### src/rtl/microwave_pkg.sv
// Shared types and width helpers for the microwave timer controller.
package microwave_pkg;

  typedef enum logic [2:0] {
    IDLE  = 3'd0,
    OPEN  = 3'd1,
    COOK  = 3'd2,
    PAUSE = 3'd3,
    BELL  = 3'd4
  } state_t;

  // Counter width able to hold 0..n-1, never narrower than one bit.
  function automatic int cnt_w(input int n);
    return (n > 1) ? $clog2(n) : 1;
  endfunction

  // Width of a power-level field able to hold 0..levels.
  function automatic int pwr_w(input int levels);
    return $clog2(levels + 1);
  endfunction

endpackage

### src/rtl/tick_prescaler.sv
// Divides clk down to a one-cycle tick every TICK_DIV enabled cycles.
module tick_prescaler
  import microwave_pkg::*;
#(
  parameter int TICK_DIV = 1000
) (
  input  logic clk,
  input  logic nrst,
  input  logic en,
  input  logic clr,
  output logic tick
);

  localparam int CW = cnt_w(TICK_DIV);
  localparam logic [CW-1:0] LAST = CW'(TICK_DIV - 1);

  logic [CW-1:0] cnt;

  always_ff @(posedge clk or negedge nrst) begin
    if (!nrst)    cnt <= '0;
    else if (clr) cnt <= '0;
    else if (en)  cnt <= (cnt == LAST) ? '0 : cnt + 1'b1;
  end

  assign tick = en & (cnt == LAST);

endmodule

### src/rtl/microwave_timer_ctrl.sv
// Microwave controller: door interlock, countdown, power duty cycling, pause/resume, bell.
module microwave_timer_ctrl
  import microwave_pkg::*;
#(
  parameter  int TIME_W     = 8,
  parameter  int TICK_DIV   = 1000,
  parameter  int PWR_LEVELS = 4,
  parameter  int BELL_TICKS = 3,
  localparam int PWR_W      = pwr_w(PWR_LEVELS)
) (
  input  logic              clk,
  input  logic              nrst,
  input  logic              door,
  input  logic              start,
  input  logic              cancel,
  input  logic [TIME_W-1:0] time_in,
  input  logic [PWR_W-1:0]  pwr_in,
  output logic              heat,
  output logic              light,
  output logic              bell,
  output logic [TIME_W-1:0] remaining,
  output logic [2:0]        state_o
);

  localparam int PH_W = cnt_w(PWR_LEVELS);
  localparam int BC_W = cnt_w(BELL_TICKS);

  state_t state, nxt;
  logic [PWR_W-1:0] pwr_q;
  logic [PH_W-1:0]  phase;
  logic [BC_W-1:0]  bell_cnt;
  logic             tick, start_ok, bell_done, load, cook_tick, abort;

  assign start_ok  = start & ~door & (time_in != '0) & (pwr_in != '0) &
                     (pwr_in <= PWR_W'(PWR_LEVELS));
  assign bell_done = tick & (bell_cnt == BC_W'(BELL_TICKS - 1));
  assign load      = (state == IDLE) & (nxt == COOK);
  assign cook_tick = (state == COOK) & ~door & ~cancel & tick;
  assign abort     = ((state == COOK) & ~door & cancel) | ((state == PAUSE) & cancel);

  tick_prescaler #(.TICK_DIV(TICK_DIV)) u_presc (
    .clk  (clk),
    .nrst (nrst),
    .en   ((state == COOK) | (state == BELL)),
    .clr  (load | ((state == COOK) & (nxt == BELL))),
    .tick (tick)
  );

  always_ff @(posedge clk or negedge nrst) begin
    if (!nrst) state <= IDLE;
    else       state <= nxt;
  end

  // Priority within each state: door > cancel > start > tick.
  always_comb begin
    nxt = state;
    case (state)
      IDLE:  if (door) nxt = OPEN;
             else if (start_ok) nxt = COOK;
      OPEN:  if (!door) nxt = IDLE;
      COOK:  if (door) nxt = PAUSE;
             else if (cancel) nxt = IDLE;
             else if (tick && remaining == TIME_W'(1)) nxt = BELL;
      PAUSE: if (cancel) nxt = door ? OPEN : IDLE;
             else if (start && !door) nxt = COOK;
      BELL:  if (door) nxt = OPEN;
             else if (cancel || bell_done) nxt = IDLE;
      default: nxt = IDLE;
    endcase
  end

  always_comb begin
    heat  = 1'b0;
    light = 1'b0;
    bell  = 1'b0;
    case (state)
      OPEN:  light = 1'b1;
      COOK:  begin
               light = 1'b1;
               heat  = PWR_W'(phase) < pwr_q;
             end
      PAUSE: light = 1'b1;
      BELL:  bell  = 1'b1;
      default: ;
    endcase
  end

  always_ff @(posedge clk or negedge nrst) begin
    if (!nrst) begin
      remaining <= '0;
      pwr_q     <= '0;
      phase     <= '0;
      bell_cnt  <= '0;
    end else begin
      if (load) begin
        remaining <= time_in;
        pwr_q     <= pwr_in;
        phase     <= '0;
      end else if (abort) begin
        remaining <= '0;
      end else if (cook_tick) begin
        if (remaining != '0) remaining <= remaining - 1'b1;
        phase <= (phase == PH_W'(PWR_LEVELS - 1)) ? '0 : phase + 1'b1;
      end
      // Bell counter only lives inside BELL, so every entry starts from zero.
      if (state != BELL)     bell_cnt <= '0;
      else if (bell_done)    bell_cnt <= '0;
      else if (tick)         bell_cnt <= bell_cnt + 1'b1;
    end
  end

  assign state_o = state;

endmodule
### config.mk
export PLATFORM = asap7
export DESIGN_NAME = microwave_timer_ctrl
export DESIGN_NICKNAME = d
export VERILOG_FILES = /design/src/rtl/microwave_pkg.sv /design/src/rtl/tick_prescaler.sv /design/src/rtl/microwave_timer_ctrl.sv
export SDC_FILE = /design/constraint.sdc
export NUM_CORES = 1
export LEC_CHECK = 0
export ABC_AREA = 1
export BUFFER_PORTS_ARGS = -buffer_cell BUFx2_ASAP7_75t_R
export CORE_MARGIN = 1
export CORE_UTILIZATION = 45
export CORNER = TC
export CTS_CLUSTER_DIAMETER = 20
export DETAILED_ROUTE_END_ITERATION = 16
export GPL_TIMING_DRIVEN = 0
export PLACE_DENSITY = 0.66
export SLEW_MARGIN = 20
export SYNTH_ARGS = -nofsm -noshare
export SYNTH_HDL_FRONTEND = slang
export SYNTH_HIERARCHICAL = 1
export SYNTH_MINIMUM_KEEP_SIZE = 0
export SYNTH_SLANG_ARGS = --single-unit
### constraint.sdc
# times in ps, capacitances in fF
create_clock -name clk -period 535 [get_ports clk]
set_input_delay 80.25 -clock clk [delete_from_list [all_inputs] [get_ports clk]]
set_output_delay 80.25 -clock clk [all_outputs]
set_load 1 [all_outputs]
### asap7_excerpts/config.mk
# From asap7/config.mk (excerpt)
# A value set with ?= is a default, which the design's own settings replace.
export DONT_USE_CELLS          = *x1p*_ASAP7* *xp*_ASAP7*
export DONT_USE_CELLS          += SDF* ICG*
export MIN_ROUTING_LAYER       ?= M2
export MIN_CLK_ROUTING_LAYER   ?= M4
export MAX_ROUTING_LAYER       ?= M7
### asap7_excerpts/tech.lef
# From asap7/lef/asap7_tech_1x_201209.lef (excerpt)
LAYER M1
  TYPE ROUTING ;
  DIRECTION VERTICAL ;
  PITCH 0.036 ;
  WIDTH 0.018 ;
END M1
LAYER M2
  TYPE ROUTING ;
  DIRECTION HORIZONTAL ;
  WIDTH 0.018 ;
  PITCH 0.045 0.036 ;
END M2
LAYER M3
  TYPE ROUTING ;
  DIRECTION VERTICAL ;
  PITCH 0.036 ;
  WIDTH 0.018 ;
END M3
LAYER M4
  TYPE ROUTING ;
  DIRECTION HORIZONTAL ;
  PITCH 0.048 ;
  WIDTH 0.024 ;
END M4
LAYER M5
  TYPE ROUTING ;
  DIRECTION VERTICAL ;
  PITCH 0.048 ;
  WIDTH 0.024 ;
END M5
LAYER M6
  TYPE ROUTING ;
  DIRECTION HORIZONTAL ;
  PITCH 0.064 ;
  WIDTH 0.032 ;
END M6
LAYER M7
  TYPE ROUTING ;
  DIRECTION VERTICAL ;
  PITCH 0.064 ;
  WIDTH 0.032 ;
  TYPE ROUTING ;
  DIRECTION VERTICAL ;
END M7
# From asap7/lef/asap7sc7p5t_28_R_1x_220121a.lef (excerpt)
SITE asap7sc7p5t
  CLASS CORE ;
  SIZE 0.054 BY 0.270 ;
END asap7sc7p5t
### asap7_excerpts/setRC.tcl
# From asap7/setRC.tcl (excerpt)
# Resistance in kohm and capacitance in fF, per um of wire. Final timing uses extracted values instead.
set_layer_rc -layer M2 -resistance 4.62311E-02 -capacitance 1.84542E-01
set_layer_rc -layer M3 -resistance 3.63251E-02 -capacitance 1.53955E-01
set_layer_rc -layer M4 -resistance 2.03083E-02 -capacitance 1.89434E-01
set_layer_rc -layer M5 -resistance 1.93005E-02 -capacitance 1.71593E-01
set_layer_rc -layer M6 -resistance 1.18619E-02 -capacitance 1.76146E-01
set_layer_rc -layer M7 -resistance 1.25311E-02 -capacitance 1.47030E-01
set_wire_rc -signal -resistance 3.23151E-02 -capacitance 1.73323E-01
set_wire_rc -clock -resistance 5.13971E-02 -capacitance 1.44549E-01
### asap7_excerpts/cells.lib
/* Excerpt of the cell library that the flow read, with its values unchanged. It holds, for a
   selection of cell families, the type with the most instances after synthesis of the first run.
   Some cells of the worst setup path after synthesis of the first run are included. Some of that
   path's arcs have their delay table, in full. All files have the units and conditions of the
   first. Other cells, attributes and tables are omitted. */
/* asap7/lib/NLDM/asap7sc7p5t_INVBUF_RVT_TT_nldm_220122.lib.gz */
library (asap7sc7p5t_INVBUF_RVT_TT_nldm_211120) {
  delay_model : table_lookup;
  capacitive_load_unit (1,ff);
  leakage_power_unit : "1pW";
  time_unit : "1ps";
  voltage_unit : "1V";
  nom_temperature : 25;
  nom_voltage : 0.7;
  operating_conditions (PVT_0P7V_25C) {
    process : 1;
    temperature : 25;
    voltage : 0.7;
  }
  lu_table_template (delay_template_7x7_x1) {
    variable_1 : input_net_transition;
    variable_2 : total_output_net_capacitance;
  }
  cell (INVx1_ASAP7_75t_R) {
    area : 0.04374;
    leakage_power () {
      value : 51.1588;
    }
    pin (Y) {
      direction : output;
      function : "!A";
      timing () {
        related_pin : "A";
        timing_sense : negative_unate;
        timing_type : combinational;
        cell_rise (delay_template_7x7_x1) {
          index_1 ("5, 10, 20, 40, 80, 160, 320");
          index_2 ("0.72, 1.44, 2.88, 5.76, 11.52, 23.04, 46.08");
          values ( \
            "6.90715, 9.84125, 15.5755, 26.9756, 49.6911, 95.0852, 185.841", \
            "8.69936, 11.6159, 17.3129, 28.738, 51.4415, 96.774, 187.526", \
            "11.5932, 15.2686, 21.1646, 32.4575, 55.0418, 100.506, 191.151", \
            "15.6899, 20.6986, 28.2361, 39.9619, 62.513, 107.798, 198.791", \
            "21.0838, 28.1233, 38.7407, 54.3196, 77.9532, 123.03, 213.516", \
            "28.5652, 38.3047, 53.061, 74.7708, 106.1, 154.007, 243.749", \
            "38.8422, 52.0426, 72.259, 102.852, 146.785, 210.057, 305.864" \
          );
        }
      }
    }
    pin (A) {
      direction : input;
      capacitance : 0.619928;
    }
  }
}
/* asap7/lib/NLDM/asap7sc7p5t_OA_RVT_TT_nldm_211120.lib.gz */
library (asap7sc7p5t_OA_RVT_TT_nldm_211120) {
  cell (OAI21x1_ASAP7_75t_R) {
    area : 0.11664;
    leakage_power () {
      value : 140.085;
    }
    pin (Y) {
      direction : output;
      function : "(!A1 * !A2) + (!B)";
    }
    pin (A1) {
      direction : input;
      capacitance : 1.1124;
    }
    pin (A2) {
      direction : input;
      capacitance : 0.952497;
    }
    pin (B) {
      direction : input;
      capacitance : 1.25069;
    }
  }
}
/* asap7/lib/NLDM/asap7sc7p5t_SEQ_RVT_TT_nldm_220123.lib */
library (asap7sc7p5t_SEQ_RVT_TT_nldm_220123) {
  cell (DFFASRHQNx1_ASAP7_75t_R) {
    area : 0.37908;
    leakage_power () {
      value : 288.555;
    }
    pin (QN) {
      direction : output;
      function : "IQN";
    }
    pin (CLK) {
      direction : input;
      capacitance : 0.462899;
    }
    pin (D) {
      direction : input;
      capacitance : 0.561679;
    }
    pin (RESETN) {
      direction : input;
      capacitance : 0.73979;
    }
    pin (SETN) {
      direction : input;
      capacitance : 1.07945;
    }
    ff (IQN,IQNN) {
      clear : "!SETN";
      clocked_on : "CLK";
      next_state : "!D";
      preset : "!RESETN";
    }
  }
}
/* asap7/lib/NLDM/asap7sc7p5t_SIMPLE_RVT_TT_nldm_211120.lib.gz */
library (asap7sc7p5t_SIMPLE_RVT_TT_nldm_211120) {
  lu_table_template (delay_template_7x7_x1) {
    variable_1 : input_net_transition;
    variable_2 : total_output_net_capacitance;
  }
  cell (NAND2x1_ASAP7_75t_R) {
    area : 0.08748;
    leakage_power () {
      value : 91.2355;
    }
    pin (Y) {
      direction : output;
      function : "(!A) + (!B)";
    }
    pin (A) {
      direction : input;
      capacitance : 0.990183;
    }
    pin (B) {
      direction : input;
      capacitance : 0.990331;
    }
  }
  cell (NAND2x2_ASAP7_75t_R) {
    area : 0.1458;
    pin (Y) {
      direction : output;
      function : "(!A) + (!B)";
      timing () {
        related_pin : "A";
        timing_sense : negative_unate;
        timing_type : combinational;
        cell_rise (delay_template_7x7_x1) {
          index_1 ("5, 10, 20, 40, 80, 160, 320");
          index_2 ("1.44, 2.88, 5.76, 11.52, 23.04, 46.08, 92.16");
          values ( \
            "10.308, 13.3441, 19.0595, 30.568, 53.4593, 99.1586, 190.513", \
            "12.0015, 14.9962, 20.89, 32.3737, 55.2773, 100.898, 192.259", \
            "15.6461, 18.69, 24.5359, 36.0475, 58.9927, 104.532, 195.885", \
            "21.1904, 25.2834, 32.0861, 43.7188, 66.3631, 112.205, 203.298", \
            "28.903, 34.6813, 43.8463, 58.3173, 81.7271, 126.992, 217.873", \
            "40.2223, 47.9293, 60.3941, 80.5302, 110.895, 157.637, 248.58", \
            "56.9282, 67.1518, 84.3181, 111.403, 153.341, 214.891, 310.729" \
          );
        }
      }
    }
    pin (A) {
      direction : input;
      capacitance : 1.92205;
    }
    pin (B) {
      direction : input;
      capacitance : 2.03952;
    }
  }
  cell (NOR2x1_ASAP7_75t_R) {
    area : 0.08748;
    leakage_power () {
      value : 82.0628;
    }
    pin (Y) {
      direction : output;
      function : "(!A * !B)";
    }
    pin (A) {
      direction : input;
      capacitance : 1.00136;
    }
    pin (B) {
      direction : input;
      capacitance : 1.01718;
    }
  }
  cell (NOR2x2_ASAP7_75t_R) {
    area : 0.1458;
    pin (Y) {
      direction : output;
      function : "(!A * !B)";
      timing () {
        related_pin : "B";
        timing_sense : negative_unate;
        timing_type : combinational;
        cell_fall (delay_template_7x7_x1) {
          index_1 ("5, 10, 20, 40, 80, 160, 320");
          index_2 ("1.44, 2.88, 5.76, 11.52, 23.04, 46.08, 92.16");
          values ( \
            "7.57852, 10.0167, 14.8267, 24.2517, 43.0262, 80.4816, 155.398", \
            "9.17407, 11.6296, 16.5004, 25.9813, 44.7766, 82.1907, 157.094", \
            "11.8038, 14.945, 20.0166, 29.4381, 48.2054, 85.619, 160.568", \
            "15.4181, 19.7415, 26.3428, 36.6075, 55.2911, 92.6431, 167.442", \
            "20.3562, 26.1443, 35.2838, 48.8873, 69.9344, 107.437, 181.927", \
            "27.1927, 35.0518, 47.4939, 66.1956, 94.2054, 136.107, 210.979", \
            "36.7279, 47.3142, 63.9741, 89.743, 127.333, 184.934, 269.099" \
          );
        }
      }
    }
    pin (A) {
      direction : input;
      capacitance : 1.93079;
    }
    pin (B) {
      direction : input;
      capacitance : 2.05083;
    }
  }
}
Word level (Yosys, flattened, before mapping)
Cells that the tools add are included.
W data, S select, Z words.
- shifts and indexed selects: 0
- divide/modulo/power cells: 0
- mux-type cells: 29
- $mul: 0
- $add $sub $neg: 4
- reductions and logical operators: 16
- equal/unequal tests: 12
- bitwise operators: 18
- magnitude comparators: 2
- operator list (cell ; number):
    $mux W8 ; 4
    $mux W10 ; 3
    $mux W3 ; 10
    $reduce_bool A8 Y1 ; 2
    $pmux W3 S5 ; 1
    $mux W2 ; 7
    $and A1 B1 Y1 ; 13
    $reduce_bool A3 Y1 ; 4
    $add A10 B1 Y10 const B ; 1
    $eq A10 B10 Y1 const B ; 1
    $eq A3 B2 Y1 const B ; 3
    $eq A8 B1 Y1 const B ; 1
    $sub A8 B1 Y8 const B ; 1
    $eq A3 B3 Y1 const B ; 2
    $add A2 B1 Y2 const B ; 2
    $eq A2 B2 Y1 const B ; 2
    $mux W1 ; 4
    $reduce_and A2 Y1 ; 2
    $reduce_bool A2 Y1 ; 2
    $eq A3 B1 Y1 const B ; 1
    $le A3 B3 Y1 const B ; 1
    $logic_not A3 Y1 ; 1
    $lt A2 B3 Y1 ; 1
    $ne A3 B3 Y1 const B ; 1
    other kinds (7) ; 11
- input bits: 16
- memory bits (read-only): 0
- word-level logic and storage cells: 87
- bits in writable memories: 0
- memories: 0
- output and inout port bits: 14
- bits in latches: 0
- register bits after elaboration: 28

Depth between registers and ports, before layout
Gate-level depths: netlist of the first run.
- word-level depth: 12
- depth in mapped cells: 15

By module
Netlist of the first run, hierarchy kept.
- modules (own cells, without submodules) (module ; area each (µm²) ; instances ; seq. area each (µm²) ; cells an instance):
    microwave_timer_ctrl ; 23.547 ; 1 ; 6.823 ; 181
    tick_prescaler ; 10.060 ; 1 ; 3.791 ; 76

Least setup slack after synthesis of the first run
OpenSTA, ideal clock, no wires.
- path kind: register -> register
- start point: register state[0] (netlist: state_o[0])
- end point: register u_presc.cnt[6]
- path buffers: 0
- clock period less this slack: 446.5 ps
- cell stages (with the launch flop): 16
- arrival time: 424.9 ps
- required time: 513.3 ps
- library setup time: 21.7 ps
- setup slack: 88.5 ps
- path through: DFFASRHQNx1 NAND2x2 NOR2x1 OR2x2 INVx1 NOR2x1 AND5x1 NAND3x1 NAND2x1 NOR2x1 NOR2x1 NAND2x2 NOR2x2 INVx2 NAND2x2 NOR2x2
- longest elaborated chain between the ends: 12
- elaborated cells between the ends (all ways): 28
- RTL lines (item ; line ; source):
    start: declaration ; microwave_timer_ctrl.sv:28 ; state_t state, nxt;
    start signal: assignment ; microwave_timer_ctrl.sv:51 ; else state <= nxt;
    $eq A3 B2 Y1 / $eq A3 B3 Y1 (equally long branches) ; microwave_timer_ctrl.sv:44 ; .en ((state == COOK) | (state == BELL)),
    $or A1 B1 Y1 * ; microwave_timer_ctrl.sv:44 ;
    $and A1 B1 Y1 * ; tick_prescaler.sv:25 ; assign tick = en & (cnt == LAST);
    named net tick ; microwave_timer_ctrl.sv:32 ; logic tick, start_ok, bell_done, load, cook_tick, abort;
    $and A1 B1 Y1 / $logic_and A1 B1 Y1 (equally long branches) ; microwave_timer_ctrl.sv:36, microwave_timer_ctrl.sv:63 ;
    $logic_or A1 B1 Y1 / $mux W3 (equally long branches) ; microwave_timer_ctrl.sv:67, microwave_timer_ctrl.sv:63 ;
    $mux W3 (on tied branches) ; microwave_timer_ctrl.sv:67, microwave_timer_ctrl.sv:62 ;
    $mux W3 (on tied branches) ; microwave_timer_ctrl.sv:66, microwave_timer_ctrl.sv:61 ;
    $pmux W3 S5 * ; microwave_timer_ctrl.sv:57 ; case (state)
    $eq A3 B2 Y1 / $eq A3 B3 Y1 (equally long branches) ; microwave_timer_ctrl.sv:37, microwave_timer_ctrl.sv:45 ;
    $and A1 B1 Y1 (on tied branches) ; microwave_timer_ctrl.sv:37, microwave_timer_ctrl.sv:45 ;
    $or A1 B1 Y1 * ; microwave_timer_ctrl.sv:45 ; .clr (load | ((state == COOK) & (nxt == BELL))),
    $mux W10 / $reduce_bool A2 Y1 (equally long branches) ; n/a ;
    end signal: assignment ; tick_prescaler.sv:22 ; else if (en) cnt <= (cnt == LAST) ? '0 : cnt + 1'b1;
    end: declaration ; tick_prescaler.sv:17 ; logic [CW-1:0] cnt;
The timed path passes the listed nets; every way through them passes the cells marked *.
A chain may end at the register's enable or synchronous reset.

Final worst setup path of the first run
Ends and elaborated chain as after synthesis.

Cells and area after synthesis of the first run, for the excerpt's cell types
- cells by type (library cell ; number ; area of all instances (µm²)):
    NOR2x1 ; 38 ; 3.324
    INVx1 ; 32 ; 1.400
    DFFASRHQNx1 ; 28 ; 10.614
    NAND2x1 ; 21 ; 1.837
    OAI21x1 ; 19 ; 2.216
    NAND2x2 ; 12 ; 1.750
    NOR2x2 ; 11 ; 1.604
    other types (26) ; 96 ; 10.862
    all cells ; 257 ; 33.607

Worst setup path after synthesis of the first run, arc by arc
OpenSTA, ideal clock, no wires.
- path kind: register -> register
- clock arrival at the launching flip-flop: 0.0 ps
- arcs (library cell ; arc ; edge in and out ; slew at the input (ps) ; output load (fF) ; cell delay (ps)):
    DFFASRHQNx1 ; CLK -> QN ; rise -> fall ; 0.0 ; 5.31 ; 76.8
    NAND2x2 ; A -> Y ; fall -> rise ; 53.6 ; 3.59 ; 30.4
    NOR2x1 ; B -> Y ; rise -> fall ; 32.6 ; 2.51 ; 22.3
    OR2x2 ; A -> Y ; fall -> fall ; 33.0 ; 2.59 ; 33.0
    INVx1 ; A -> Y ; fall -> rise ; 15.4 ; 3.64 ; 22.4
    NOR2x1 ; A -> Y ; rise -> fall ; 34.8 ; 4.52 ; 31.8
    AND5x1 ; D -> Y ; fall -> fall ; 39.4 ; 2.26 ; 39.3
    NAND3x1 ; A -> Y ; fall -> rise ; 19.5 ; 1.98 ; 20.1
    NAND2x1 ; B -> Y ; rise -> fall ; 30.4 ; 4.72 ; 26.3
    NOR2x1 ; A -> Y ; fall -> rise ; 35.6 ; 2.97 ; 26.6
    NOR2x1 ; A -> Y ; rise -> fall ; 32.7 ; 2.99 ; 26.0
    NAND2x2 ; A -> Y ; fall -> rise ; 29.6 ; 4.02 ; 24.4
    NOR2x2 ; B -> Y ; rise -> fall ; 28.3 ; 2.14 ; 15.1
    INVx2 ; A -> Y ; fall -> rise ; 15.8 ; 1.92 ; 11.0
    NAND2x2 ; A -> Y ; rise -> fall ; 12.5 ; 2.04 ; 10.1
    NOR2x2 ; B -> Y ; fall -> rise ; 15.9 ; 0.56 ; 9.4
- arrival time: 424.9 ps
- required time: 513.3 ps
- setup slack: 88.5 ps

==> results.txt, run 1 <==
----------------------------------------------------
[Run status]
  Run status ... complete, no violations

[Clock tree]
  Clock-pin transition on the worst setup and hold timing paths ... 49 ps
  Number of clock sinks seen by CTS ... 28
  Number of buffers created by CTS ... 3
  CTS H-tree lvls ... 1
  Post-CTS Hold Fix Bufs ... 0
  Insertion delay of the later-clocked pin in the worst-skew pair ... 53 ps
  CTS tree ... done
  PostCTS Resize Cnt ... 0
  CTS root buffer ... BUFx2_ASAP7_75t_R
  Max Root-Sink Buffers ... 2
  Count of buffers added by post-CTS timing repair for setup ... 0

[Critical path]
  Element type at the critical path start ... flop
  Most frequent cell on the critical path ... NOR2x1_ASAP7_75t_R
  Stages on the worst setup path ... 15
  Worst r2r path cells ... 15
  Top delay family on crit path ... simple AND/OR/NAND/NOR gates
  Critical path buffers and inverters ... 2
  CP Capture Type ... flop
  Largest driver fanout on the critical path ... 6
  Endpoint required time on the critical path ... 573 ps
  CP Class ... flop to flop
  Ordered cell list for the critical path ... NAND2x2 > NOR2x1 > OR2x2 > INVx1 > NOR2x1 > AND5x1 > NAND3x1 > NAND2x1 > NOR2x1 > NOR2x1 > NAND2x2 > NOR2x2 > INVx2 > NAND2x2 > NOR2x2
  Maximum cell stage delay along the critical path ... 94 ps
  Critical Path Slowest Stage Cell ... DFFASRHQNx1_ASAP7_75t_R
  Data arrival time of the worst path ... 529 ps

[STA]
  Smallest hold slack ... 39.0 ps
  Max Slew Vio Count ... 0
  Hold Vio Cnt, Final ... 0
  Share of the cycle needed by the critical path after routing ... 0.917
  Final setup violation count ... 0
  Fin Setup TNS ... 0 ps
  Clock tree skew after final layout ... 5.68 ps
  Slew HR ... 0.594
  Slew @ Worst Pin ... 130 ps
  Period minus WS final ... 491 ps
  Maximum operating frequency ... 2040 MHz
  RSZ-0062 raised after global routing ... false

[Global route]
  Largest net degree at the start of global routing ... 29
  Tot GR Track Use ... 0.0648
  Wire length of the first global-routing pass ... 946 um
  Number of global-route vias before repair ... 2138
  Overflow after GRT ... 0

[Yosys]
  Top cell type by total area after synthesis ... DFFASRHQNx1_ASAP7_75t_R
  Area share of xor/xnor cells in the synthesized design ... 0.0286
  Cell count after synthesis ... 257
  Cell area after synthesis ... 33.6 um2
  Dominant register cell in the synthesized netlist ... DFFASRHQNx1_ASAP7_75t_R
  Adder-cell share of the synthesized area ... 0.00390
  Share of the synthesized area in the top cell type ... 0.316
  Area fraction in and, or, nand and nor cells after synthesis ... 0.403
  Sequential share of the synthesized area ... 0.316
  Mean post-synth cell area ... 0.131 um2
  Synth top area cells ... DFFASRHQNx1_ASAP7_75t_R 32%, NOR2x1_ASAP7_75t_R 9.9%, OAI21x1_ASAP7_75t_R 6.6%, NAND2x1_ASAP7_75t_R 5.5%, NAND2x2_ASAP7_75t_R 5.2%
  Distinct cell type count after synthesis ... 33
  Synthesized-area fraction occupied by ao, oa, aoi and oai cells ... 0.164
  Warning count from the yosys run ... 33
  Largest family of logic cells by synthesized area ... simple AND/OR/NAND/NOR gates
  Async S/R FF share, synth ... 1.00
  Count of state elements after synthesis ... 28

[Pwr]
  Power per cell area ... 8420 nW/um2
  Worst vdd rail ir drop ... 1.56 mV
  P_leak ... 26.9 nW

[Cells and area]
  Share of layout cells above drive strength 1 ... 0.303
  Filler Cells Inserted ... 402
  Highest-count cells in the layout ignoring fill and taps ... 38 x NOR2x1_ASAP7_75t_R, 32 x INVx1_ASAP7_75t_R, 32 x BUFx2_ASAP7_75t_R, 28 x DFFASRHQNx1_ASAP7_75t_R, 28 x TIEHIx1_ASAP7_75t_R
  Layout net count ... 332
  Final instance area ... 38.8 um2
  Signed area change from the synthesized netlist to the final layout ... 15.5%
  Util after Layout ... 0.540
  Most common library cell in the layout ignoring fill and taps ... NOR2x1_ASAP7_75t_R
  Antenna cells ... 0

[Detailed routing]
  Number of nets still failing antenna checks after routing ... 0
  Number of vias after detailed routing ... 2188
  Wire length on M2 ... 228 um
  Uppermost signal routing layer after detailed routing ... M5
  Detailed-route vias per instance ... 5.82
  Sum of M4 wire segment lengths after detailed routing ... 27 um
  Remaining design rule violation count ... 0
  WL/cell ... 1.47 um
  Detailed-routing iteration count for the pre-antenna-repair pass ... 2
  Routed M3 length ... 282 um
  DRC violation total after the first TritonRoute iteration ... 45
  Routed wire length ... 553 um

[Floorplanning]
  Die outline height ... 10.6 um
  Horiz. Die Dim ... 10.6 um
  Core area ... 71.9 um2
  Full die area ... 113 um2
  Cell Rows ... 31
  Effective utilization at floorplan ... 0.468
  I/O pin count ... 30

[Placed design]
  GPL Wtd Cong ... 0.534
  # port buffers ... 28
  Post-detail-place hpwl ... 455 um
  Placed cell areas ... 38.6 um2

[Hold path]
  Path class of the lowest-slack min-delay path ... input port to asynchronous set/reset pin

[Job]
  Number of max-capacitance violations reported ... 0

----------------------------------------------------
==> state kept, by name, summed over array words and instances, names as in the netlist <==
register     cells
u_presc/cnt     10
pwr_q            3
phase            2
state_o          3
remaining        8
bell_cnt         2
==> path summary, 6_finish.rpt <==
check | start | to | slack, ps
setup / recovery | state_o[0] | u_presc/cnt[6] | 44
hold / removal | nrst | remaining[6] | 39
setup reg to reg | state_o[0] | u_presc/cnt[6] | 44
hold reg to reg | pwr_q[1] | pwr_q[1] | 74
max in group asynchronous | nrst | state_o[2] | 464
min in group clk | pwr_in[2] | pwr_q[2] | 46
==> synth_stat cells (2+ instances only) <==
cell type                 n
AOI21x1_ASAP7_75t_R      10
NAND3x1_ASAP7_75t_R       9
OAI21x1_ASAP7_75t_R      19
AO21x1_ASAP7_75t_R       10
NAND2x2_ASAP7_75t_R      12
INVx1_ASAP7_75t_R        32
NOR2x1_ASAP7_75t_R       38
INVx5_ASAP7_75t_R         2
OR3x1_ASAP7_75t_R         5
AND4x1_ASAP7_75t_R        2
INVx3_ASAP7_75t_R         3
INVx4_ASAP7_75t_R         2
OA211x2_ASAP7_75t_R       2
INVx2_ASAP7_75t_R         7
AOI211x1_ASAP7_75t_R      2
OA21x2_ASAP7_75t_R        5
NOR2x2_ASAP7_75t_R       11
XOR2x2_ASAP7_75t_R        6
AND3x1_ASAP7_75t_R        7
AND2x2_ASAP7_75t_R        6
TIEHIx1_ASAP7_75t_R       2
DFFASRHQNx1_ASAP7_75t_R  28
NOR3x1_ASAP7_75t_R        6
BUFx6f_ASAP7_75t_R        2
NAND2x1_ASAP7_75t_R      21
==> cell type report <==
type | count | area [um2] | area share
Timing Repair Buffer | 28 | 2.04 | 0.0526
Tap cell | 62 | 1.81 | 0.0466
Buffer | 3 | 0.365 | 0.00939
Multi-Input combinational cell | 178 | 20.1 | 0.519
Tie cell | 28 | 1.22 | 0.0316
Clock buffer | 3 | 0.219 | 0.00563
Inverter | 46 | 2.41 | 0.0620
Sequential cell | 28 | 10.6 | 0.273
==> worst register-to-register path, stage by stage, from the launching register on <==
cell	delay [ps]
DFFASRHQNx1_ASAP7_75t_R	94
NAND2x2_ASAP7_75t_R	34
NOR2x1_ASAP7_75t_R	23
OR2x2_ASAP7_75t_R	34
INVx1_ASAP7_75t_R	24
NOR2x1_ASAP7_75t_R	38
AND5x1_ASAP7_75t_R	44
NAND3x1_ASAP7_75t_R	22
NAND2x1_ASAP7_75t_R	30
NOR2x1_ASAP7_75t_R	30
NOR2x1_ASAP7_75t_R	28
NAND2x2_ASAP7_75t_R	27
NOR2x2_ASAP7_75t_R	16
INVx2_ASAP7_75t_R	11
NAND2x2_ASAP7_75t_R	10
NOR2x2_ASAP7_75t_R	10
==> where the power goes <==
| part | leakage, nW | switching, mW | internal [mW] |
|---|---|---|---|
| registers | 4.40 | 0.0223 | 0.0776 |
| clock network | 0.205 | 0.0188 | 0.00592 |
| logic | 22.3 | 0.115 | 0.0872 |
==> through the flow <==
| stage | cells | setup slack (ps) | power (mW) |
|---|---|---|---|
| finish | 376 | 44.3 | 0.327 |
| global route | 376 | 19.4 | 0.342 |
| CTS | 376 | 42.6 | 0.329 |
| detailed placement | 373 | 48.8 | 0.305 |
| global placement | 373 | 48.6 | 0.304 |
| floorplan | 283 | 88.5 | 0.273 |
==> per-layer routing <==
metal / vias to the layer above / track usage
M1: 896 / -
M2: 1219 / 0.140
M3: 57 / 0.137
M4: 16 / 0.0188
M6: 0 / 0
M7: - / 0
M5: 0 / 0.0184
==> cell families (layout without fill, tap and decap cells) <==
group,count (synthesis),after routing
simple gates,122,122
flops,28,28
xor+xnor,6,6
fa+ha+maj,1,1
other cells,2,28
compound gates,49,49
buf+inv,49,80
Note: power is estimated with default switching activity, not from simulation.
==> run 2, diff against run 1 <==
- ABC_AREA: 1 -> not set
- PLACE_DENSITY: 0.66 -> 0.67
==> run 2 against run 1 <==
  * Sequential power down 22%
  * Via count down 10%
  * Maximum frequency down 4.4%
==> results.txt, run 2 <==
----------------------------------------------------
[Critical path]
  Setup slack of the most critical reg-to-reg path ... 22 ps
  Top delay family on crit path ... simple AND/OR/NAND/NOR gates
  Most frequent cell on the critical path ... NOR2x1_ASAP7_75t_R
  Critical path buffers and inverters ... 2
  Endpoint required time on the critical path ... 574 ps
  CP Class ... flop to flop
  Ordered cell list for the critical path ... NAND2x1 > NOR2x1 > AO21x1 > INVx1 > OR2x2 > NOR2x1 > BUFx3 > AND4x1 > AND4x1 > OR2x2 > NOR2x1 > OR5x1 > XOR2x2 > AND2x4
  FF-to-FF Start ... state_o[1]
  Destination of the worst register-to-register timing path ... u_presc/cnt[6]
  Maximum cell stage delay along the critical path ... 89 ps
  Worst r2r path cells ... 14
  Element type at the critical path start ... flop
  Data arrival time of the worst path ... 552 ps
  Critical Path Slowest Stage Cell ... DFFASRHQNx1_ASAP7_75t_R
  Largest driver fanout on the critical path ... 8
  CP Capture Type ... flop

[Floorplanning]
  Effective utilization at floorplan ... 0.463
  Horiz. Die Dim ... 9.72 um
  I/O pin count ... 30
  Die outline height ... 9.72 um
  Core area ... 58.0 um2
  Full die area ... 94.5 um2
  Cell Rows ... 28

[Cells and area]
  Signed area change from the synthesized netlist to the final layout ... 19.0%
  Number of flip-flops under the largest register name ... 10
  Largest registers ... u_presc/cnt x10, remaining x8
  Antenna cells ... 0
  Share of layout cells above drive strength 1 ... 0.358
  Filler Cells Inserted ... 346
  Final standard cell count with taps included and fillers excluded ... 310
  Highest-count cells in the layout ignoring fill and taps ... 32 x BUFx2_ASAP7_75t_R, 28 x DFFASRHQNx1_ASAP7_75t_R, 28 x TIEHIx1_ASAP7_75t_R, 19 x INVx1_ASAP7_75t_R, 15 x NOR2x1_ASAP7_75t_R
  Most common library cell in the layout ignoring fill and taps ... BUFx2_ASAP7_75t_R
  Register with the most flip-flops ... u_presc/cnt
  Layout net count ... 272

[Pwr]
  Worst vdd rail ir drop ... 1.34 mV
  P_leak ... 23.5 nW
  Power per cell area ... 5420 nW/um2

[Clock tree]
  Max Root-Sink Buffers ... 2
  Clock-pin transition on the worst setup and hold timing paths ... 47 ps
  PostCTS Resize Cnt ... 0
  Number of buffers created by CTS ... 3
  CTS tree ... done
  Count of buffers added by post-CTS timing repair for setup ... 0
  Post-CTS Hold Fix Bufs ... 0
  Insertion delay of the later-clocked pin in the worst-skew pair ... 52 ps
  Number of clock sinks seen by CTS ... 28
  CTS H-tree lvls ... 1
  CTS root buffer ... BUFx2_ASAP7_75t_R

[Detailed routing]
  Number of vias after detailed routing ... 1960
  Number of nets still failing antenna checks after routing ... 0
  WL/cell ... 1.58 um
  Remaining design rule violation count ... 0
  Detailed-routing iteration count for the pre-antenna-repair pass ... 3
  DRC violation total after the first TritonRoute iteration ... 39
  Detailed-route vias per instance ... 6.32
  Routed wire length ... 491 um

[Yosys]
  Mean post-synth cell area ... 0.137 um2
  Warning count from the yosys run ... 33
  Distinct cell type count after synthesis ... 33
  Cell area after synthesis ... 26.8 um2
  Dominant register cell in the synthesized netlist ... DFFASRHQNx1_ASAP7_75t_R
  Share of the synthesized area in the top cell type ... 0.396
  Dominant cell by count in the synthesized netlist ... DFFASRHQNx1_ASAP7_75t_R
  Synth top area cells ... DFFASRHQNx1_ASAP7_75t_R 40%, NOR2x1_ASAP7_75t_R 4.9%, NAND2x1_ASAP7_75t_R 4.6%, AND2x2_ASAP7_75t_R 3.6%, AND3x1_ASAP7_75t_R 3.6%
  Async S/R FF share, synth ... 1.00
  Most frequent cells after synthesis ... 28 x DFFASRHQNx1_ASAP7_75t_R, 19 x INVx1_ASAP7_75t_R, 15 x NOR2x1_ASAP7_75t_R, 14 x NAND2x1_ASAP7_75t_R
  Cell count after synthesis ... 196
  Sequential share of the synthesized area ... 0.396
  Top cell type by total area after synthesis ... DFFASRHQNx1_ASAP7_75t_R
  Count of state elements after synthesis ... 28

[Global route]
  Number of global-route vias before repair ... 1845
  Overflow after GRT ... 0
  Largest net degree at the start of global routing ... 29
  Wire length of the first global-routing pass ... 817 um
  Tot GR Track Use ... 0.0650

[Run status]
  Run status ... complete, no violations

[Placed design]
  GPL Wtd Cong ... 0.529
  Post-detail-place hpwl ... 383 um
  # port buffers ... 29
  Placed cells ... 307

[Hold path]
  Path class of the lowest-slack min-delay path ... input port to flop
  HP Start ... time_in[0]
  Worst Hold Path EP ... remaining[0]
  Worst hold stages ... 3

[STA]
  Maximum operating frequency ... 1950 MHz
  Max Slew Vio Count ... 0
  Share of the cycle needed by the critical path after routing ... 0.959
  Slew HR ... 0.618
  Smallest hold slack ... 39.6 ps
  Period minus WS final ... 513 ps
  Clock tree skew after final layout ... 5.13 ps
  Fin Setup TNS ... 0 ps
  Final setup violation count ... 0
  Slew @ Worst Pin ... 122 ps
  Hold Vio Cnt, Final ... 0
  RSZ-0062 raised after global routing ... false

[Job]
  Number of max-capacitance violations reported ... 0

----------------------------------------------------
## run 2: metal layers
metal / wire length, um / GRT usage
M7: 0 / 0
M6: 0 / 0
M5: 13 / 0.0158
M4: 42 / 0.0232
M3: 246 / 0.134
M2: 189 / 0.141
## run 2: power by group
part | internal, mW | switching, mW | total, mW
Combinational | 0.0394 | 0.0315 | 0.0709
Clock | 0.00592 | 0.0183 | 0.0242
Sequential | 0.0634 | 0.0145 | 0.0778
Total | 0.109 | 0.0643 | 0.173
## run 2: cell type report
| cell class | instances | area [um2] | area share |
|---|---|---|---|
| Clock buffer | 3 | 0.219 | 0.00685 |
| Tie cell | 28 | 1.22 | 0.0384 |
| Inverter | 22 | 1.01 | 0.0315 |
| Tap cell | 56 | 1.63 | 0.0511 |
| Buffer | 5 | 0.554 | 0.0174 |
| Timing Repair Buffer | 29 | 2.11 | 0.0662 |
| Multi-Input combinational cell | 139 | 14.6 | 0.456 |
| Sequential cell | 28 | 10.6 | 0.332 |
## run 2: per-stage QoR
step | utilization | setup WS, ps | cell area [um2] | power (mW)
global route | 0.551 | 1.54 | 31.9 | 0.179
detailed placement | 0.547 | 30.1 | 31.7 | 0.151
floorplan | - | 60.1 | 28.0 | 0.133
finish | 0.551 | 21.7 | 31.9 | 0.173
global placement | 0.547 | 30.3 | 31.7 | 0.150
CTS | 0.551 | 21.2 | 31.9 | 0.173
## run 2: logic make-up (layout without fill, tap and decap cells)
kind of cell,after synthesis,after routing,synth area share
DFF,28,28,0.396
AOI/OAI and AO/OA,36,36,0.151
xor gates and xnor gates,12,12,0.0717
other,2,28,0.00326
buffers and inverters,27,59,0.0582
adders and majority gates,1,1,0.00489
and+or+nand+nor,90,90,0.315
## run 2: how the worst max path moves through the flow
stage	endpoint	from	slack (ps)	depth (start not counted)
2_1_floorplan	u_presc/cnt[6]	state_o[1]	60	14
3_3_place_gp	u_presc/cnt[6]	state_o[1]	30	14
3_5_place_dp	u_presc/cnt[6]	state_o[1]	30	14
4_1_cts	u_presc/cnt[6]	state_o[1]	21	14
5_1_grt	u_presc/cnt[6]	state_o[1]	2	14
6_report	u_presc/cnt[6]	state_o[1]	22	14
## run 2: worst reg2reg max path: cells and delay by family (launching register included)
family | cells | stage delay, ps
buf+inv | 2 | 49
flops | 1 | 89
simple gates | 10 | 297
compound gates | 1 | 27
xor+xnor | 1 | 38
==> run 3, diff against run 2 <==
- REMOVE_ABC_BUFFERS: not set -> 1
==> run 3 against run 2 <==
  * Via count is 1.2% higher
  * Largest cell class unchanged
  * Maximum frequency rose by 1.6%
  * Cell count is 0.32% lower
  * Cell area fell by 0.50%
==> results.txt, run 3 (synthesis gave the netlist of run 2 again) <==
----------------------------------------------------
[Run status]
  Run status ... complete, no violations

[Pwr]
  Portion of total power attributed to combinational logic ... 0.404
  Worst vdd rail ir drop ... 1.34 mV
  Internal Pwr Total ... 0.109 mW
  Net switching power ... 0.0659 mW
  Clock network fraction of total power ... 0.150
  Power per cell area ... 5510 nW/um2
  Sequential fraction of design power ... 0.446
  Switch share ... 0.377
  P_leak ... 22.9 nW

[Floorplanning]
  Core area ... 58.0 um2
  Full die area ... 94.5 um2
  Horiz. Die Dim ... 9.72 um
  I/O pin count ... 30
  Die outline height ... 9.72 um
  Cell Rows ... 28
  Effective utilization at floorplan ... 0.463

[Global route]
  M3 global-route usage ... 0.139
  Global-route layer with the greatest usage ... M2
  Wire length of the first global-routing pass ... 848 um
  Tot GR Track Use ... 0.0678
  Number of global-route vias before repair ... 1887
  M4 GRT Util ... 0.0194
  Largest net degree at the start of global routing ... 29
  Overflow after GRT ... 0
  Global routing M2 resource utilization ... 0.147

[Hold path]
  HP Start ... time_in[7]
  Worst Hold Path EP ... remaining[7]
  Path class of the lowest-slack min-delay path ... input port to flop
  Worst hold stages ... 2

[Detailed routing]
  DRC violation total after the first TritonRoute iteration ... 16
  Number of nets still failing antenna checks after routing ... 0
  Remaining design rule violation count ... 0
  Routed M3 length ... 255 um
  WL/cell ... 1.65 um
  Sum of M4 wire segment lengths after detailed routing ... 39 um
  Wire length on M2 ... 195 um
  Number of vias after detailed routing ... 1984
  Detailed-route vias per instance ... 6.42
  Detailed-routing iteration count for the pre-antenna-repair pass ... 2
  Routed wire length ... 510 um

[Placed design]
  Placed cells ... 302
  # port buffers ... 29
  Post-detail-place hpwl ... 386 um
  Place WS ... 5.24 ps
  GPL Wtd Cong ... 0.532

[STA]
  Share of the cycle needed by the critical path after routing ... 0.944
  Slew @ Worst Pin ... 125 ps
  RSZ-0062 raised after global routing ... false
  Max Slew Vio Count ... 0
  Final setup violation count ... 0
  Final worst setup slack ... 29.7 ps
  Smallest hold slack ... 35.9 ps
  Clock tree skew after final layout ... 6.61 ps
  Slew HR ... 0.608
  Hold Vio Cnt, Final ... 0
  Fin Setup TNS ... 0 ps
  Maximum operating frequency ... 1980 MHz
  Period minus WS final ... 505 ps

[Critical path]
  Element type at the critical path start ... flop
  Endpoint required time on the critical path ... 574 ps
  Worst r2r path cells ... 13
  CP Class ... flop to flop
  Data arrival time of the worst path ... 544 ps
  Destination of the worst register-to-register timing path ... u_presc/cnt[6]
  FF-to-FF Start ... state_o[1]
  Largest driver fanout on the critical path ... 8
  Setup slack of the most critical reg-to-reg path ... 30 ps
  CP Capture Type ... flop

[Cells and area]
  Largest registers ... u_presc/cnt x10, remaining x8
  Filler Cells Inserted ... 336
  Highest-count cells in the layout ignoring fill and taps ... 32 x BUFx2_ASAP7_75t_R, 28 x DFFASRHQNx1_ASAP7_75t_R, 28 x TIEHIx1_ASAP7_75t_R, 19 x INVx1_ASAP7_75t_R
  Signed area change from the synthesized netlist to the final layout ... 18.4%
  Util after Layout ... 0.548
  Register with the most flip-flops ... u_presc/cnt
  Share of layout cells above drive strength 1 ... 0.360
  Layout net count ... 270
  Final standard cell count with taps included and fillers excluded ... 309
  Antenna cells ... 0
  Most common library cell in the layout ignoring fill and taps ... BUFx2_ASAP7_75t_R
  Number of flip-flops under the largest register name ... 10

[Clock tree]
  CTS tree ... done
  CTS H-tree lvls ... 1
  Number of clock sinks seen by CTS ... 28
  Max Root-Sink Buffers ... 2
  Post-CTS Hold Fix Bufs ... 0
  CTS root buffer ... BUFx2_ASAP7_75t_R
  Number of buffers created by CTS ... 3
  Insertion delay of the later-clocked pin in the worst-skew pair ... 54 ps
  Clock-pin transition on the worst setup and hold timing paths ... 51 ps

[Job]
  Number of max-capacitance violations reported ... 0

----------------------------------------------------
-- run 3: cell types whose count changed in the layout (fill, tap and decap cells not counted) --
cell / delta
BUFx6f_ASAP7_75t_R: -2
NOR2x2_ASAP7_75t_R: +1
NOR2x1_ASAP7_75t_R: -1
INVx3_ASAP7_75t_R: +1
-- run 3: how the worst max path moves through the flow --
| stage | startpoint | end | slack (ps) | depth (start not counted) |
|---|---|---|---|---|
| 5_1_grt | state_o[1] | u_presc/cnt[6] | 15 | 13 |
| 6_report | state_o[1] | u_presc/cnt[6] | 30 | 13 |
| 2_1_floorplan | state_o[0] | u_presc/cnt[6] | 40 | 13 |
| 3_3_place_gp | state_o[0] | u_presc/cnt[6] | 4 | 13 |
| 3_5_place_dp | state_o[0] | u_presc/cnt[6] | 5 | 13 |
| 4_1_cts | state_o[1] | u_presc/cnt[6] | 7 | 13 |
-- run 3: cell type report --
cell class                 count  area [um2]  share of cell area
multi-input combinational    139        14.6               0.460
sequential                    28        10.6               0.334
timing repair buffer          32        2.38              0.0748
tap                           56        1.63              0.0514
tie                           28        1.22              0.0385
inverter                      22        1.01              0.0317
clock buffer                   3       0.219             0.00688
clock inverter                 1      0.0729             0.00229
-- run 3: power by group through the flow --
| stage | registers, mW | logic, mW | clock network (mW) |
|---|---|---|---|
| after floorplan | 0.0780 | 0.0539 | 0 |
| after global placement | 0.0803 | 0.0690 | 0 |
| after detailed placement | 0.0802 | 0.0697 | 0 |
| after CTS | 0.0780 | 0.0704 | 0.0269 |
| after global routing | 0.0792 | 0.0745 | 0.0284 |
| final | 0.0781 | 0.0708 | 0.0263 |
-- run 3: metal layers --
metal  share of wire  vias to the layer above
M1                 -                      764
M2              0.38                     1103
M3              0.50                       96
M4             0.076                       21
M5             0.039                        0
M6                 0                        0
M7                 0                        -
-- run 3: critical path, cell delays in order, from the launching register on --
cell and delay [ps]:
DFFASRHQNx1_ASAP7_75t_R 86, NAND2x1_ASAP7_75t_R 29, NOR2x1_ASAP7_75t_R 29, AO21x1_ASAP7_75t_R 27, INVx1_ASAP7_75t_R 22, OR2x2_ASAP7_75t_R 32
NOR2x2_ASAP7_75t_R 24, AND4x1_ASAP7_75t_R 43, AND4x1_ASAP7_75t_R 36, OR2x2_ASAP7_75t_R 23, NOR2x1_ASAP7_75t_R 22, OR5x1_ASAP7_75t_R 57
XOR2x2_ASAP7_75t_R 39, AND2x4_ASAP7_75t_R 18
-- run 3: repair_timing --
item	4_1_cts	5_1_grt
hold endpoints to repair	0	0
setup endpoints to repair	3	3
setup buffers	1	2
gates resized for setup	0	1
-- run 3: through the flow --
stage	instance area (um2)	total power, mW
2_1_floorplan	27.4	0.132
3_3_place_gp	31.2	0.149
3_5_place_dp	31.2	0.150
4_1_cts	31.5	0.175
5_1_grt	31.8	0.182
6_report	31.8	0.175
